===== src/rtl/apb_node_pkg.sv =====
// rtl/apb_node_pkg.sv - shared types and constants for the registered APB node
package apb_node_pkg;

    typedef enum logic [2:0] {
        ST_IDLE,
        ST_SETUP,
        ST_ACCESS,
        ST_RESP,
        ST_DECERR
    } apb_node_state_e;

    localparam logic [31:0] ERR_DATA_DEFAULT = 32'hBADACCE5;

endpackage


===== src/rtl/apb_addr_decoder.sv =====
// rtl/apb_addr_decoder.sv - combinational priority window decoder, lowest port index wins
module apb_addr_decoder #(
    parameter int NB_MASTER      = 4,
    parameter int APB_ADDR_WIDTH = 32,
    parameter int IDX_W          = (NB_MASTER > 1) ? $clog2(NB_MASTER) : 1
) (
    input  logic [APB_ADDR_WIDTH-1:0]                addr,
    input  logic [NB_MASTER-1:0][APB_ADDR_WIDTH-1:0] start_addr,
    input  logic [NB_MASTER-1:0][APB_ADDR_WIDTH-1:0] end_addr,
    output logic [NB_MASTER-1:0]                     sel_onehot,
    output logic [IDX_W-1:0]                         sel_idx,
    output logic                                     hit
);

    // Scan from the top so the lowest matching index is the last to write.
    always_comb begin
        sel_onehot = '0;
        sel_idx    = '0;
        hit        = 1'b0;
        for (int k = NB_MASTER - 1; k >= 0; k--) begin
            if ((addr >= start_addr[k]) && (addr <= end_addr[k])) begin
                sel_idx = IDX_W'(k);
                hit     = 1'b1;
            end
        end
        if (hit) begin
            sel_onehot[sel_idx] = 1'b1;
        end
    end

endmodule


===== src/rtl/apb_node_reg.sv =====
// rtl/apb_node_reg.sv - registered APB node: one upstream slave, NB_MASTER downstream masters
module apb_node_reg
    import apb_node_pkg::*;
#(
    parameter int          NB_MASTER      = 4,
    parameter int          APB_ADDR_WIDTH = 32,
    parameter int          APB_DATA_WIDTH = 32,
    parameter int          TIMEOUT_CYCLES = 0,
    parameter logic [31:0] ERR_DATA       = ERR_DATA_DEFAULT
) (
    input  logic                                     ACLK_i,
    input  logic                                     ARESETn_i,
    input  logic                                     PSEL_i,
    input  logic                                     PENABLE_i,
    input  logic                                     PWRITE_i,
    input  logic [APB_ADDR_WIDTH-1:0]                PADDR_i,
    input  logic [APB_DATA_WIDTH-1:0]                PWDATA_i,
    output logic [APB_DATA_WIDTH-1:0]                PRDATA_o,
    output logic                                     PREADY_o,
    output logic                                     PSLVERR_o,
    output logic [NB_MASTER-1:0]                     PSEL_o,
    output logic [NB_MASTER-1:0]                     PENABLE_o,
    output logic [NB_MASTER-1:0]                     PWRITE_o,
    output logic [NB_MASTER-1:0][APB_ADDR_WIDTH-1:0] PADDR_o,
    output logic [NB_MASTER-1:0][APB_DATA_WIDTH-1:0] PWDATA_o,
    input  logic [NB_MASTER-1:0][APB_DATA_WIDTH-1:0] PRDATA_i,
    input  logic [NB_MASTER-1:0]                     PREADY_i,
    input  logic [NB_MASTER-1:0]                     PSLVERR_i,
    input  logic [NB_MASTER-1:0][APB_ADDR_WIDTH-1:0] START_ADDR_i,
    input  logic [NB_MASTER-1:0][APB_ADDR_WIDTH-1:0] END_ADDR_i,
    output logic                                     TIMEOUT_o
);

    localparam int IDX_W    = (NB_MASTER > 1) ? $clog2(NB_MASTER) : 1;
    localparam int CNT_W    = (TIMEOUT_CYCLES > 0) ? $clog2(TIMEOUT_CYCLES + 1) : 1;
    localparam int CNT_LAST_I = (TIMEOUT_CYCLES > 0) ? TIMEOUT_CYCLES - 1 : 0;
    localparam logic [CNT_W-1:0]          CNT_LAST = CNT_W'(CNT_LAST_I);
    localparam logic [APB_DATA_WIDTH-1:0] ERR_D    = APB_DATA_WIDTH'(ERR_DATA);

    apb_node_state_e state_q, state_d;

    logic [APB_ADDR_WIDTH-1:0] addr_q;
    logic [APB_DATA_WIDTH-1:0] wdata_q;
    logic                      write_q;
    logic [NB_MASTER-1:0]      sel_q;
    logic [IDX_W-1:0]          idx_q;
    logic [CNT_W-1:0]          cnt_q;

    logic [NB_MASTER-1:0] dec_sel;
    logic [IDX_W-1:0]     dec_idx;
    logic                 dec_hit;

    logic accept, slv_ready, wd_expire;

    logic [APB_ADDR_WIDTH-1:0] addr_eff;
    logic [APB_DATA_WIDTH-1:0] wdata_eff;
    logic                      write_eff;
    logic [NB_MASTER-1:0]      sel_eff;

    logic [NB_MASTER-1:0]                     psel_d, pen_d, pwrite_d;
    logic [NB_MASTER-1:0][APB_ADDR_WIDTH-1:0] paddr_d;
    logic [NB_MASTER-1:0][APB_DATA_WIDTH-1:0] pwdata_d;
    logic [APB_DATA_WIDTH-1:0]                prdata_d;
    logic                                     pready_d, pslverr_d, timeout_d;

    apb_addr_decoder #(
        .NB_MASTER      (NB_MASTER),
        .APB_ADDR_WIDTH (APB_ADDR_WIDTH),
        .IDX_W          (IDX_W)
    ) u_decoder (
        .addr       (PADDR_i),
        .start_addr (START_ADDR_i),
        .end_addr   (END_ADDR_i),
        .sel_onehot (dec_sel),
        .sel_idx    (dec_idx),
        .hit        (dec_hit)
    );

    assign accept    = (state_q == ST_IDLE) && PSEL_i && !PENABLE_i;
    assign slv_ready = PREADY_i[idx_q];
    assign wd_expire = (TIMEOUT_CYCLES != 0) && (cnt_q == CNT_LAST);

    always_ff @(posedge ACLK_i or negedge ARESETn_i) begin
        if (!ARESETn_i) begin
            state_q <= ST_IDLE;
        end else begin
            state_q <= state_d;
        end
    end

    always_comb begin
        state_d = state_q;
        case (state_q)
            ST_IDLE:   if (accept) state_d = dec_hit ? ST_SETUP : ST_DECERR;
            ST_SETUP:  state_d = ST_ACCESS;
            ST_ACCESS: if (slv_ready || wd_expire) state_d = ST_RESP;
            ST_RESP:   state_d = ST_IDLE;
            ST_DECERR: state_d = ST_IDLE;
            default:   state_d = ST_IDLE;
        endcase
    end

    always_ff @(posedge ACLK_i or negedge ARESETn_i) begin
        if (!ARESETn_i) begin
            addr_q  <= '0;
            wdata_q <= '0;
            write_q <= 1'b0;
            sel_q   <= '0;
            idx_q   <= '0;
        end else if (accept) begin
            addr_q  <= PADDR_i;
            wdata_q <= PWRITE_i ? PWDATA_i : '0;
            write_q <= PWRITE_i;
            sel_q   <= dec_sel;
            idx_q   <= dec_idx;
        end
    end

    // Counts completed ACCESS cycles; the abort fires while the last allowed one is in progress.
    always_ff @(posedge ACLK_i or negedge ARESETn_i) begin
        if (!ARESETn_i) begin
            cnt_q <= '0;
        end else if (state_d == ST_SETUP) begin
            cnt_q <= '0;
        end else if ((state_q == ST_ACCESS) && (cnt_q != '1)) begin
            cnt_q <= cnt_q + 1'b1;
        end
    end

    // The downstream bus is driven from the value being registered this edge.
    assign addr_eff  = accept ? PADDR_i : addr_q;
    assign wdata_eff = accept ? (PWRITE_i ? PWDATA_i : '0) : wdata_q;
    assign write_eff = accept ? PWRITE_i : write_q;
    assign sel_eff   = accept ? dec_sel : sel_q;

    always_comb begin
        psel_d    = '0;
        pen_d     = '0;
        pwrite_d  = '0;
        paddr_d   = '0;
        pwdata_d  = '0;
        prdata_d  = '0;
        pready_d  = 1'b0;
        pslverr_d = 1'b0;
        timeout_d = 1'b0;
        if ((state_d == ST_SETUP) || (state_d == ST_ACCESS)) begin
            for (int k = 0; k < NB_MASTER; k++) begin
                if (sel_eff[k]) begin
                    psel_d[k]   = 1'b1;
                    pen_d[k]    = (state_d == ST_ACCESS);
                    pwrite_d[k] = write_eff;
                    paddr_d[k]  = addr_eff;
                    pwdata_d[k] = wdata_eff;
                end
            end
        end
        case (state_d)
            ST_RESP: begin
                pready_d = 1'b1;
                if (slv_ready) begin
                    prdata_d  = PRDATA_i[idx_q];
                    pslverr_d = PSLVERR_i[idx_q];
                end else begin
                    pslverr_d = 1'b1;
                    timeout_d = 1'b1;
                end
            end
            ST_DECERR: begin
                pready_d  = 1'b1;
                pslverr_d = 1'b1;
                prdata_d  = ERR_D;
            end
            default: ;
        endcase
    end

    always_ff @(posedge ACLK_i or negedge ARESETn_i) begin
        if (!ARESETn_i) begin
            PSEL_o    <= '0;
            PENABLE_o <= '0;
            PWRITE_o  <= '0;
            PADDR_o   <= '0;
            PWDATA_o  <= '0;
            PRDATA_o  <= '0;
            PREADY_o  <= 1'b0;
            PSLVERR_o <= 1'b0;
            TIMEOUT_o <= 1'b0;
        end else begin
            PSEL_o    <= psel_d;
            PENABLE_o <= pen_d;
            PWRITE_o  <= pwrite_d;
            PADDR_o   <= paddr_d;
            PWDATA_o  <= pwdata_d;
            PRDATA_o  <= prdata_d;
            PREADY_o  <= pready_d;
            PSLVERR_o <= pslverr_d;
            TIMEOUT_o <= timeout_d;
        end
    end

endmodule


===== config.mk =====
export PLATFORM = ihp-sg13g2
export DESIGN_NAME = apb_node_reg
export DESIGN_NICKNAME = d
export VERILOG_FILES = /design/src/rtl/apb_node_pkg.sv /design/src/rtl/apb_addr_decoder.sv /design/src/rtl/apb_node_reg.sv
export SDC_FILE = /design/constraint.sdc
export NUM_CORES = 1
export LEC_CHECK = 0
export BUFFER_PORTS_ARGS = -buffer_cell sg13g2_buf_2
export CORE_MARGIN = 20
export CORE_UTILIZATION = 52
export DETAILED_ROUTE_END_ITERATION = 12
export GPL_ROUTABILITY_DRIVEN = 0
export GPL_TIMING_DRIVEN = 0
export PLACE_DENSITY = 0.83
export SYNTH_ARGS = -nofsm -noshare
export SYNTH_HDL_FRONTEND = slang
export SYNTH_SLANG_ARGS = --single-unit

===== constraint.sdc =====
create_clock -name ACLK_i -period 2.54 [get_ports ACLK_i]
set_input_delay 0.254 -clock ACLK_i [delete_from_list [all_inputs] [get_ports ACLK_i]]
set_output_delay 0.254 -clock ACLK_i [all_outputs]
set_load 0.005 [all_outputs]

# Yosys cells after proc, flatten, opt, wreduce, memory -nomap -nowiden
# Cells that the tools add are included.
[totals]
output_inout_bits = 303
inputBits = 461
ff_bits = 377
word_cells = 107
[op_classes]
magnitude_cmp = 11
eq_ne = 6
reduce_logical = 11
mux = 58
[ops]
columns = ["cell", "count"]
rows = [
  ["$mux W32", 13],
  ["$mux W128", 2],
  ["$ge A32 B32 Y1", 4],
  ["$le A32 B32 Y1", 4],
  ["$bmux W32 S2", 1],
  ["$pmux W32 S2", 1],
  ["$mux W1", 24],
  ["$mux W4", 5],
  ["$eq A3 B2 Y1 const B", 3],
  ["$mux W3", 3],
  ["$pmux W3 S3", 1],
  ["$mux W2", 4],
  ["$logic_and A1 B1 Y1", 7],
  ["$eq A3 B1 Y1 const B", 2],
  ["$lt A2 B3 Y1 const B", 2],
  ["$bmux W1 S2", 2],
  ["$eq A3 B3 Y1 const B", 1],
  ["$logic_not A3 Y1", 1],
  ["$demux W1 S2", 1],
  ["$ge A2 B1 Y1 const B", 1],
  ["$pmux W1 S2", 1],
  ["$reduce_or A2 Y1", 1],
  ["$logic_not A1 Y1", 1],
  ["$logic_or A1 B1 Y1", 1],
]

# Depth between registers and ports, before layout
# Gate-level depths: netlist of the first run.
[depth]
word_depth = 14
depth_mapped = 15
depth_no_buf = 9

# By module
# Synthesis of the first run repeated with hierarchy kept, for this count alone.
[unflattened]
cells_unflattened = 2050
area_unflattened_um2 = 37424.3
[modules_own_cells]
columns = ["module", "area_each_um2", "instances", "cells_per_inst"]
rows = [
  ["apb_node_reg", 27070.8, 1, 991],
  ["apb_addr_decoder", 10353.4, 1, 1059],
]

# Worst setup path after synthesis of the first run
# No wires, ideal clock.
[synth_timing]
path_kind = "input-to-reg"
from = "input PADDR_i[29]"
to = "register PADDR_o[59] (netlist bit)"
required_time_ps = 2412
stages = 15
arrival_ps = 1762
n_path_buf = 6
path_slack_ps = 651
path_cell_list = "buf_8 > buf_8 > nand2b_1 > nand3_1 > nor4_2 > nand4_1 > nor4_2 > a22oi_1 > a221oi_1 > buf_4 > nand3b_1 > buf_4 > buf_16 > buf_8 > a21oi_1"
[synth_rtl]
columns = ["item", "line", "text"]
rows = [
  ["from (decl)", "apb_node_reg.sv:16", "input logic [APB_ADDR_WIDTH-1:0] PADDR_i,"],
  ["to (signal assigned)", "apb_node_reg.sv:192", "PADDR_o <= paddr_d;"],
  ["to (decl)", "apb_node_reg.sv:24", "output logic [NB_MASTER-1:0][APB_ADDR_WIDTH-1:0] PADDR_o,"],
]

==> results by stage, run 1 <==
Global route:
- The initial antenna violation count is 0.
- Global routing consumed, over all layers together, between 10% and 20% of the routing resources.
- The residual overflow from global routing is 0.
- The first global-routing pass estimated around 180 mm of wire.
- The largest net degree at the start of global routing is 9.
- The number of global-route vias before repair came to ~20,000.

Final layout:
- The net count of the finished layout is 3,560.
- The share of cells above drive strength 1 is between 30% and 40%.
- The library cell used most frequently in the layout, excluding fill and tap cells, is buf_2.
- The number of standard cells in the layout, taps in and fillers out is between 3,000 and 4,000.
- The filler cell count in the final layout is slightly above 3,000.
- With fillers left out, the area of the finished cells amounts to roughly 48,000 um^2.
- Leaving out fill and tap cells, the most frequent cells in the layout are 782 x buf_2, 376 x dfrbpq_1, 277 x a21oi_1, 234 x buf_1, 149 x nand2b_1.
- Relative to the synthesized area, the layout overhead comes to 29.9%.
- The number of antenna diodes in the final layout is 0.

Die:
- The flow inserted 0 tap cells.
- The initial utilization of the core area, before any placement, comes to 53.0%.
- The total die area is 93,300 um^2.
- The floorplan step set the die width to just over 300 um.
- The floorplan has 69 rows.
- The die is about 310 um tall.
- The core footprint is roughly 69,000 um^2.
- The top-level port count is 764.

Route:
- The final antenna-violating net count is 0.
- The number of DRC violations after detailed routing is 0.
- Dividing the detail-routed wire length by the instance count gives 41.2 um.
- The via total after detailed routing is approximately 21,000.
- The iteration count of the initial detailed-routing pass is 5.
- The violation count after the first detailed-route iteration is approximately 2,100.
- The sum of routed wire length over all layers is around 130 mm.
- The via-per-instance ratio is 6.81.

Placed design:
- During placement, the flow inserted port buffers numbering about 730.
- The post-placement worst setup slack is -1.01 ns.
- The placed standard-cell area is around 45,000 um^2.
- After detailed placement, the design holds a cell count of 3,014.
- The wire-length estimate of the detail-placed layout is 105 mm.

CTS:
- The number of clock sinks seen by CTS is approximately 380.
- The TritonCTS clock tree is done.
- The deepest level of the CTS H-tree is 3.
- The tree is rooted in a buf_8.
- The clock latency reported for the late side of the worst-skew pair is 0.33 ns.
- The clock passes through at most 3 buffers.
- Buffers inserted during clock tree synthesis total 56.
- Clock-pin slew was measured on the worst setup and hold paths at roughly 0.03 ns.

Pwr:
- For this design the static power due to leakage is 1740 nW.
- Summing internal, switching and leakage power gives 19.1 mW.
- Across the VDD grid, the largest voltage drop is about 6600 uV.
- In this run the power density over the cells is a little over 400 nW/um^2.

Job:
- Across the run, the number of max-cap violations was 0.

Timing:
- The tightest slew margin relative to the limit is around four fifths.
- Setup violations remaining at the end of the flow were counted as 0.
- The hold violation total from the final report was 0.
- Setup slack on the critical path of the routed design comes to just over 0.07 ns.
- After routing, the total negative slack on setup checks comes to 0 ns.
- In the finished design, the share of the clock period the worst path needs comes to a little over nine tenths.
- The max-slew violation total from the final report is 0.
- The shortest clock period the worst path allows after layout is approximately 2.5 ns.
- Clock skew on the completed layout was measured at 0.0155 ns.
- Based on the critical path, the design can be clocked at up to approximately 400 MHz.
- The max-fanout violation count is 0.
- At the pin with the least slew margin, the transition time is around 0.53 ns.

Worst setup path:
- In this design, the critical path's most frequently occurring cell is buf_2.
- The worst path required time is 2.72 ns.
- The startpoint of the most critical register-to-register path is idx_q[0].
- The critical path goes through buf_2, buf_4, buf_1, xnor2_1, nand4_1, nor4_2, buf_2, and3_2, nor2_1, a221oi_1, buf_4, buf_1, or3_1, buf_8, buf_16, buf_8, buf_16, buf_2, a21oi_2.
- The critical path crosses 19 cells after its start point.
- On the worst path, the slowest cell contributes a delay of roughly 0.23 ns.
- The critical path is of the in2reg type.
- STA puts the critical path data arrival time at approximately 2.7 ns.
- On the critical path, the stage with the largest delay is an instance of a221oi_1.
- Broken down by cell family, the worst path's largest delay share belongs to buffers and inverters.
- The worst register-to-register path has a depth of 12.
- The critical path capture point type is a flip-flop.
- The worst setup path startpoint is PADDR_i[8].
- The element type at the critical path start is a primary input.
- Along the worst path, the maximum fanout reaches 8.
- The number of buffers and inverters on the critical path is 11.

Logic synthesis:
- The post-synthesis sequential element count is between 300 and 400.
- Summing the sequential cell areas from Yosys gives around 50% of the chip area.
- The most used flip-flop cell after synthesis is dfrbpq_1.
- Synthesis handed over a netlist of 2,087 instances.
- The post-synthesis cell type count is 37.
- The total number of yosys warnings is 1.
- The average instance in the mapped netlist occupies ~18 um^2.
- The total standard cell area after synthesis is approximately 37,000 um^2.
- The number of nets produced by synthesis is 2,548.

Hold path:
- The startpoint of the worst hold path is PRDATA_i[13].
- The number of cells on the worst hold path is 3.
- The worst hold path belongs to the class in2reg.

Outcome:
- The run finished with clean final reports.
[synth_stat cells, drive strengths merged (46+ instances only)]
master    n  area [um^2]
dfrbpq  376        18400
a21oi   319         3110
buf     157         2290
inv     151          849
nand2b  150         1360
nor2    144         1050
nor2b   126         1140
o21ai    94          853
nand2    79          573
xor2     61          885
xnor2    47          682
a221oi   46          668
[final timing paths]
| kind | slack, ns | end |
|---|---|---|
| min | 0.26 | PRDATA_o[13] |
| max in group asynchronous | 1.07 | PWDATA_o[127] |
| min reg2reg | 0.28 | state_q[1] |
| max | 0.07 | PADDR_o[76] |
| max reg2reg | 0.23 | PADDR_o[85] |
| min in group asynchronous | 0.53 | PADDR_o[6] |
[final cells by class]
| class | instances | area [um^2] | share of cell area, % |
|---|---|---|---|
| plain buffers | 157 | 2290 | 4.80 |
| clock buffers | 57 | 2390 | 5.02 |
| inverters | 151 | 851 | 1.79 |
| multi-input cells | 1402 | 15200 | 31.8 |
| flip-flops and latches | 376 | 18400 | 38.7 |
| tie cells | 1 | 7.26 | 0.0153 |
| repair buffers | 954 | 8480 | 17.8 |
[registers in the layout, indices dropped and copies added, names as in the netlist]
| signal | cells |
|---|---|
| PWDATA_o | 128 |
| state_q | 3 |
| wdata_q | 32 |
| PADDR_o | 128 |
| write_q | 1 |
| idx_q | 2 |
| PREADY_o | 1 |
| PRDATA_o | 32 |
| sel_q | 4 |
| PWRITE_o | 4 |
| PSLVERR_o | 1 |
| addr_q | 32 |
| PENABLE_o | 4 |
| PSEL_o | 4 |
[report_power, final]
part / internal [mW] / switching [mW]
logic: 1.85 / 2.59
registers: 9.74 / 0.256
clock network: 2.99 / 1.70
[kinds of logic after synthesis]
family	share of synthesized area (%)
buf+inv	8.56
simple gates	18.3
other cells	0.0198
mux	3.64
compound gates	14.9
xor+xnor	4.28
flops	50.3
[through the flow]
stage	hold WS (ns)	utilization (%)
floorplan	0.239	-
global placement	0.250	62.6
detailed placement	0.253	64.7
CTS	0.249	68.5
global route	0.214	68.9
finish	0.263	68.9
[metal layers]
layer	up-vias	part of all wire, %	routed length [um]	global-route usage [%]
Metal1	9508	-	-	-
Metal2	10166	46	59300	40.9
Metal3	1383	44	56300	26.5
Metal4	43	9.1	11600	2.51
Metal5	-	0.22	275	0
[repair_timing]
item / CTS / global route
endpoints found under the hold margin: 0 / 0
resized for setup: 43 / 27
pin swaps: 17 / 17
endpoints found under the setup margin: 248 / 113
setup buffers: 12 / 15
hold buffers: 0 / 0
[worst reg2reg max path: cells and delay by family (launching register included)]
family	cells	stage delay, ns
flops	1	0.17
buf+inv	7	1.17
simple gates	3	0.42
compound gates	1	0.12
mux	1	0.28
Power figures use the tool's default switching activity.
==> run 2: changes to the inputs <==
==> constraint.sdc (replaced) <==
create_clock -name ACLK_i -period 2.54 [get_ports ACLK_i]
set_input_delay 0.635 -clock ACLK_i [delete_from_list [all_inputs] [get_ports ACLK_i]]
set_output_delay 0.635 -clock ACLK_i [all_outputs]
set_load 0.005 [all_outputs]
==> run 2 against run 1 <==
Against the previous run: the run now ends with negative setup slack unresolved; sequential share of layout area decreased by 2.1 points; cell count increased by 1.7%; first-iteration DRC count decreased by 0.52%; power increased by 2.4%; critical path depth increased by 1; clock power increased by 1%; final area increased by 5.6%; global-route usage increased by 0.28 points; sequential power about the same; clock-buffer cell count unchanged; clock skew increased by 0.00085 ns; largest power group unchanged.
==> results by stage, run 2 (same netlist as run 1, synthesis figures left out) <==
Die:
- The top-level port count is 764 (unchanged).
- The well-tap cell count was 0 (unchanged).
- The site row count is 69 (unchanged).
- The total die area came to 93,300 um^2 (unchanged).
- The die width is 305 um (unchanged).
- The die span in y is 305 um (unchanged).
- The core footprint was 69,100 um^2 (unchanged).
- The starting density of the core is 53.0% (unchanged).

CTS:
- The tree is rooted in a buf_8.
- The deepest level of the CTS H-tree came to 3 (unchanged).
- The number of buffers created by CTS is 56 (unchanged).
- The clock transition time at the flip-flop clock pins of the worst setup and hold paths is 0.03 ns (about the same).
- The clock latency reported for the late side of the worst-skew pair is 0.33 ns (about the same).
- TritonCTS built the clock tree.
- The maximum clock insertion buffer count was 3 (unchanged).
- The number of clock sinks seen by CTS is 376 (unchanged).

Final layout:
- The number of nets in the finished design was 3,614 (+1.5%).
- The footprint of the flip-flops and latches came to 18,400 um^2 (unchanged).
- The area added between synthesis and finish is 37.2%.
- The top cell types in the final layout, fill and taps aside, are 779 x buf_2, 376 x dfrbpq_1, 238 x buf_1, 199 x a21oi_1, 150 x nand2b_1.
- The largest registers in the layout are PADDR_o: 128 flops, PWDATA_o: 128 flops.
- The final cell utilization of the core is 72.7% (+3.9 points).
- The filler cell count in the final layout is 2,802 (-9.4%).
- The antenna diode count came to 0 (unchanged).
- The share of cells above drive strength 1 came to 36.8% (+4.1 points).
- The area of the multi-input gates is 15,700 um^2 (+3.3%).
- The most common library cell in the layout ignoring fill and taps is buf_2.

Worst setup path:
- STA classifies the critical path endpoint as a flip-flop.
- The critical path's most frequent cell is buf_16.
- The delay of the slowest critical-path stage was 0.20 ns (-0.03 ns).
- The largest individual stage delay along the critical path comes from the cell nand3_1.
- The number of buffers and inverters on the critical path is 11 (unchanged).
- The worst path required time was 2.72 ns (about the same).
- The signal on the critical path passes through buf_4, buf_8, xor2_1, nor4_2, nand3_1, nor4_2, buf_2, buf_1, o21ai_1, a21oi_1, a221oi_1, buf_4, buf_1, or4_1, buf_8, buf_16, buf_16, buf_16, buf_16, a21oi_2.
- The maximum fanout encountered on the critical timing path came to 8 (unchanged).
- The kind of cell with the highest combined delay on the critical path is buffers and inverters.
- The element type at the critical path start is a primary input.
- The arrival time at the worst endpoint came to 2.79 ns (+0.14 ns).
- The critical path in this run is classified as in2reg.

Pwr:
- The clock power share is 24.2% (-0.3 points).
- The power density normalized to cell area is 390 nW/um^2 (-3.1%).
- The reported net switching power is 4.82 mW (+6.1%).
- The fraction of power spent switching nets came to 24.6% (+0.85 points).
- The static leakage power was 1660 nW (-4.7%).
- The part of the power in combinational logic is 24.7% (+1.5 points).
- The cell internal power dissipation came to 14.8 mW (+1.2%).
- The relative contribution of sequential cells to total power is 51.1% (-1.2 points).
- The largest vdd supply drop is 7630 uV (+15%).

Route:
- The average wire length per cell after detail routing came to 42.5 um (+3.4%).
- The via-per-instance ratio came to 6.91 (+1.4%).
- The number of DRC violations after detailed routing came to 0 (unchanged).
- The sum of routed wire length over all layers came to 134 mm (+5.2%).
- The routed length on Metal4 came to 13.7 mm (+18%).
- The via total after detailed routing came to 21,770 (+3.2%).
- The iteration count of the initial detailed-routing pass is 5 (unchanged).
- The final antenna-violating net count came to 0 (unchanged).
- The Metal3 layer wire length in the routed design came to 58.2 mm (+3.4%).
- The violation count after the first detailed-route iteration is 2,113 (-0.52%).
- The Metal2 layer wirelength in the final routing is 61.9 mm (+4.5%).

Timing:
- The max-fanout violation count is 0 (unchanged).
- The final worst-path cycle share is 103% (+5.5 points).
- Setup repair after global routing could not meet its margin everywhere.
- The final worst-path setup slack was -0.0682 ns (-0.139 ns).
- The worst clock skew on the final layout was 0.0164 ns (+0.000845 ns).
- The hold violation total from the final report is 0 (unchanged).
- The shortest clock period the worst path allows after layout is 2.61 ns (+0.139 ns).
- The tightest slew margin relative to the limit is 77.9% (-0.89 points).
- The maximum clock frequency was 383 MHz (-5.3%).
- The final count of negative-setup-slack endpoints is 89 (+89).
- The max-slew violation total from the final report is 0 (unchanged).
- The sum of negative setup slack is -2.92 ns (-2.92 ns).
- The slew at the pin with the worst max-slew slack is 0.554 ns (+0.0223 ns).

Outcome:
- The final reports fail on negative setup slack.
- The flow ran to the end, but the final reports show violations.

Hold path:
- The path class of the tightest hold or removal check is reg2reg.

Placed design:
- The HPWL reported at the end of detailed placement is 105 mm (unchanged).
- The number of I/O port buffers is 733 (unchanged).

Job:
- The max-cap check violation count came to 0 (unchanged).

Global route:
- The largest net degree at the start of global routing is 9 (unchanged).
- The residual overflow from global routing came to 0 (unchanged).
- The number of global-route vias before repair is 20,187 (+0.96%).
- The first-pass GRT wire length is 179 mm (+1.6%).
- The global router's overall resource usage is 17.3% (+0.28 points).
- The initial antenna violation count was 0 (unchanged).
## run 2: cell count changes in the layout (fill, tap and decap cells not counted), moves of 14 or more
cell / change
a21oi_2: +78
buf_16: +41
buf_8: +14
a21oi_1: -78
## run 2: final cells by class
cell class                 count  area share, %
sequential                   376           36.6
multi-input combinational   1402           31.2
timing repair buffer        1012           20.4
buffer                       153           5.27
clock buffer                  57           4.75
inverter                     151           1.71
tie                            1         0.0144
## run 2: power by group through the flow
stage | Clock, mW | Combinational (mW) | Sequential, mW
final | 4.74 | 4.84 | 10.0
after detailed placement | 0 | 4.25 | 10.0
after global routing | 4.89 | 5.10 | 10.1
after global placement | 0 | 3.94 | 10.1
after floorplan | 0 | 2.17 | 10.0
after CTS | 4.66 | 4.46 | 9.99
## run 2: through the flow
stage | hold WS [ns] | setup slack [ns] | std cells | power [mW] | instance area, um^2
2_1_floorplan | 0.239 | 0.270 | 2087 | 12.2 | 36600
3_3_place_gp | 0.250 | -2.68 | 2820 | 14.1 | 43300
3_5_place_dp | 0.253 | -1.39 | 3014 | 14.3 | 44700
4_1_cts | 0.273 | -0.0402 | 3107 | 19.1 | 48600
5_1_grt | 0.296 | -0.185 | 3152 | 20.1 | 50300
6_report | 0.281 | -0.0682 | 3152 | 19.6 | 50300
## run 2: path summary, 6_finish.rpt
| kind | startpoint | to | slack [ns] | cells after the start |
|---|---|---|---|---|
| max | PADDR_i[24] | PADDR_o[113] | -0.07 | 20 |
| min | state_q[2] | state_q[1] | 0.28 | 1 |
| max reg2reg | idx_q[0] | PADDR_o[113] | 0.04 | 12 |
| min reg2reg | state_q[2] | state_q[1] | 0.28 | 1 |
| max in group asynchronous | ARESETn_i | PWDATA_o[127] | 0.67 | 6 |
| min in group asynchronous | ARESETn_i | PADDR_o[9] | 0.94 | 3 |
## run 2: routing by layer
metal | part of all wire [%] | up-vias | global-route usage, %
Metal5 | 0.15 | - | 0
Metal4 | 10 | 30 | 2.84
Metal3 | 43 | 1621 | 26.7
Metal2 | 46 | 10504 | 41.6
Metal1 | - | 9615 | -
## run 2: timing repair
item | CTS | global route
setup buffers | 37 | 49
resized for setup | 181 | 167
hold buffers | 0 | 0
endpoints found under the hold margin | 0 | 0
endpoints found under the setup margin | 292 | 233
pin swaps | 43 | 45
## run 2: worst register-to-register path, delay by kind of cell, from the launching register on
kind	cells	stage delay (ns)
buf+inv	7	1.51
mux	1	0.21
compound gates	1	0.14
flops	1	0.17
simple gates	3	0.33
==> run 3: changes to the inputs <==
==> constraint.sdc (replaced) <==
create_clock -name ACLK_i -period 2.79 [get_ports ACLK_i]
set_input_delay 0.6975 -clock ACLK_i [delete_from_list [all_inputs] [get_ports ACLK_i]]
set_output_delay 0.6975 -clock ACLK_i [all_outputs]
set_load 0.005 [all_outputs]
==> run 3 against run 2 <==
Against the previous run: the flow now finishes without violations; hold slack got worse by 0.0041 ns; clock-buffer cell count is the same; register-to-register slack improved by 0.21 ns; critical path depth down 2.
==> results by stage, run 3 (same netlist as run 1, synthesis figures left out) <==
Global route:
- The largest net degree at the start of global routing came to 9 (unchanged).
- The first-pass GRT wire length came to 177 mm (-1.2%).
- The number of global-route vias before repair is 20,105 (-0.41%).
- The global router's overall resource usage is 17.1% (-0.23 points).
- The residual overflow from global routing is 0 (unchanged).
- The initial antenna violation count is 0 (unchanged).

Timing:
- The max-fanout violation count is 0 (unchanged).
- The sum of negative setup slack is 0 ns (+2.92 ns).
- The final worst-path setup slack is 0.0307 ns (+0.0989 ns).
- Timing would allow up to about 360 MHz.
- The shortest clock period the worst path allows after layout is approximately 2.8 ns.
- The hold violation total from the final report is 0 (unchanged).
- After layout, the worst path uses slightly below 100% of the clock period.
- The final count of negative-setup-slack endpoints is 0 (-100%).
- The slew at the pin with the worst max-slew slack is 0.520 ns (-0.0335 ns).
- The worst clock skew on the final layout came to 0.0138 ns (-0.00254 ns).
- The tightest slew margin relative to the limit is 79.3% (+1.3 points).
- The final hold slack is 0.277 ns (-0.00413 ns).
- The max-slew violation total from the final report is 0 (unchanged).

Pwr:
- The relative contribution of sequential cells to total power is 52.1% (+1.0 points).
- The power density normalized to cell area is 363 nW/um^2 (-7.0%).
- The fraction of power spent switching nets is 23.8% (-0.82 points).
- The static leakage power is 1720 nW (+3.7%).
- The cell internal power dissipation came to 13.3 mW (-9.9%).
- The part of the power in combinational logic is 23.5% (-1.2 points).
- The clock power share came to 24.4% (+0.2 points).
- The reported net switching power was 4.15 mW (-14%).
- The largest vdd supply drop was 5110 uV (-33%).

Worst setup path:
- The arrival time at the worst endpoint is 2.95 ns (+0.16 ns).
- The delay of the slowest critical-path stage is 0.23 ns (+0.03 ns).
- STA classifies the critical path startpoint as a primary input.
- The critical path capture point type is a flip-flop.
- The worst path required time is 2.98 ns (+0.26 ns).
- By startpoint and endpoint, the worst setup path is classified as in2reg.
- The maximum fanout encountered on the critical timing path is 8 (unchanged).
- Among the stages of the critical path, the cell type that occurs most often is buf_4.
- For this design, the slowest cell found on the critical path is a221oi_1.
- Walking the worst path, the cells encountered are buf_4, buf_8, buf_2, nor2b_1, nor4_1, nand4_1, nor4_2, buf_2, and3_2, nor2_1, a221oi_1, buf_4, buf_1, or4_1, buf_8, buf_4, buf_1, a21oi_1.

CTS:
- The deepest level of the CTS H-tree is 3 (unchanged).
- The TritonCTS clock tree is done.
- The clock latency reported for the late side of the worst-skew pair came to 0.33 ns (about the same).
- The number of clock sinks seen by CTS came to 376 (unchanged).
- The clock transition time at the flip-flop clock pins of the worst setup and hold paths was 0.03 ns (about the same).
- The number of buffers created by CTS came to 56 (unchanged).
- The CTS root buffer is buf_8.
- The maximum clock insertion buffer count is 3 (unchanged).
- The cts-stage hold buffer count came to 0 (unchanged).

Final layout:
- The final cell utilization of the core came to 69.7% (-3.0 points).
- The number of nets in the finished design came to 3,576 (-1.1%).
- The largest registers in the layout are PADDR_o: 128 flops, PWDATA_o: 128 flops.
- The number of standard cells in the layout, taps in and fillers out is 3,114 (-1.2%).
- The share of cells above drive strength 1 was 33.9% (-2.9 points).
- The antenna diode count is 0 (unchanged).
- Relative to the synthesized area, the layout overhead comes to 31.5%.
- Leaving out fill and tap cells, the most frequent cells in the layout are 785 x buf_2, 376 x dfrbpq_1, 259 x a21oi_1, 226 x buf_1, 150 x nand2b_1.
- Leaving out fill and tap cells, the most frequent cell in the layout is buf_2.

Route:
- The routed length on Metal4 is 12.7 mm (-7.5%).
- The iteration count of the initial detailed-routing pass is 5 (unchanged).
- The final antenna-violating net count is 0 (unchanged).
- The Metal2 layer wirelength in the final routing came to 59.2 mm (-4.5%).
- The via total after detailed routing is 21,282 (-2.2%).
- The violation count after the first detailed-route iteration is 2,179 (+3.1%).
- The sum of routed wire length over all layers was 128 mm (-4.2%).
- The Metal3 layer wire length in the routed design is 56.4 mm (-3.1%).
- The average wire length per cell after detail routing is 41.2 um (-3.0%).
- The via-per-instance ratio came to 6.83 (-1.0%).
- The number of DRC violations after detailed routing is 0 (unchanged).

Die:
- The die width came to 305 um (unchanged).
- The top-level port count came to 764 (unchanged).
- The well-tap cell count came to 0 (unchanged).
- The core footprint came to 69,100 um^2 (unchanged).
- The total die area came to 93,300 um^2 (unchanged).
- The die span in y is 305 um (unchanged).
- The starting density of the core was 53.0% (unchanged).
- The site row count was 69 (unchanged).

Job:
- The max-cap check violation count came to 0 (unchanged).

Outcome:
- The flow ran to the end, and the final reports show no timing, DRC or antenna violations.

Placed design:
- The HPWL reported at the end of detailed placement is 105 mm (unchanged).
- The number of I/O port buffers is 733 (unchanged).
- The post-placement cell count is 3,014 (unchanged).
- The post-placement worst setup slack was -1.20 ns (+0.188 ns).

Hold path:
- The type of the worst min-delay path is reg2reg.
-- run 3: changes by cell type in the layout (fill, tap and decap cells not counted), sizes merged --
cell,delta
buf,-38
-- run 3: final timing paths --
path	startpoint	end	slack, ns	cells past startpoint
hold / removal	state_q[2]	state_q[1]	0.28	1
max in group asynchronous	ARESETn_i	PWDATA_o[127]	0.86	6
hold reg to reg	state_q[2]	state_q[1]	0.28	1
setup reg to reg	idx_q[0]	PADDR_o[105]	0.25	12
min in group asynchronous	ARESETn_i	PADDR_o[6]	0.98	3
setup / recovery	PADDR_i[13]	PADDR_o[96]	0.03	18
-- run 3: through the flow --
stage	power (mW)	instance area [um^2]
2_1_floorplan	11.1	36600
4_1_cts	17.3	47700
3_3_place_gp	12.8	43300
6_report	17.5	48200
5_1_grt	17.9	48200
3_5_place_dp	13.0	44700
-- run 3: what timing repair did --
item | CTS | global route
setup endpoints to repair | 284 | 192
gates resized for setup | 87 | 70
pin swaps | 29 | 36
gates cloned | 0 | 0
setup buffers | 28 | 17
-- run 3: layout make-up --
cell class                 count  area [um^2]
fill                        3036        20900
sequential                   376        18400
multi-input combinational   1402        15300
timing repair buffer         972         8950
clock buffer                  57         2390
buffer                       155         2280
inverter                     151          858
tie                            1         7.26
-- run 3: worst max-delay path, delay by kind of cell --
kind | cells | cell delay (ns)
AND/OR/NAND/NOR | 7 | 0.86
AO/OA/AOI/OAI | 2 | 0.35
buffers and inverters | 9 | 1.04
-- run 3: metal layers --
layer / track usage [%] / part of all wire, % / vias up
Metal2: 40.9 / 46 / 10231
Metal5: 0 / 0.13 / -
Metal3: 26.6 / 44 / 1480
Metal4: 2.72 / 9.9 / 28
Metal1: - / - / 9543
-- run 3: power groups by stage --
stage | Clock [mW] | Sequential [mW] | Combinational (mW)
6_report | 4.26 | 9.10 | 4.10
5_1_grt | 4.42 | 9.15 | 4.37
4_1_cts | 4.24 | 9.10 | 3.98
3_5_place_dp | 0 | 9.14 | 3.87
3_3_place_gp | 0 | 9.22 | 3.59
2_1_floorplan | 0 | 9.11 | 1.98
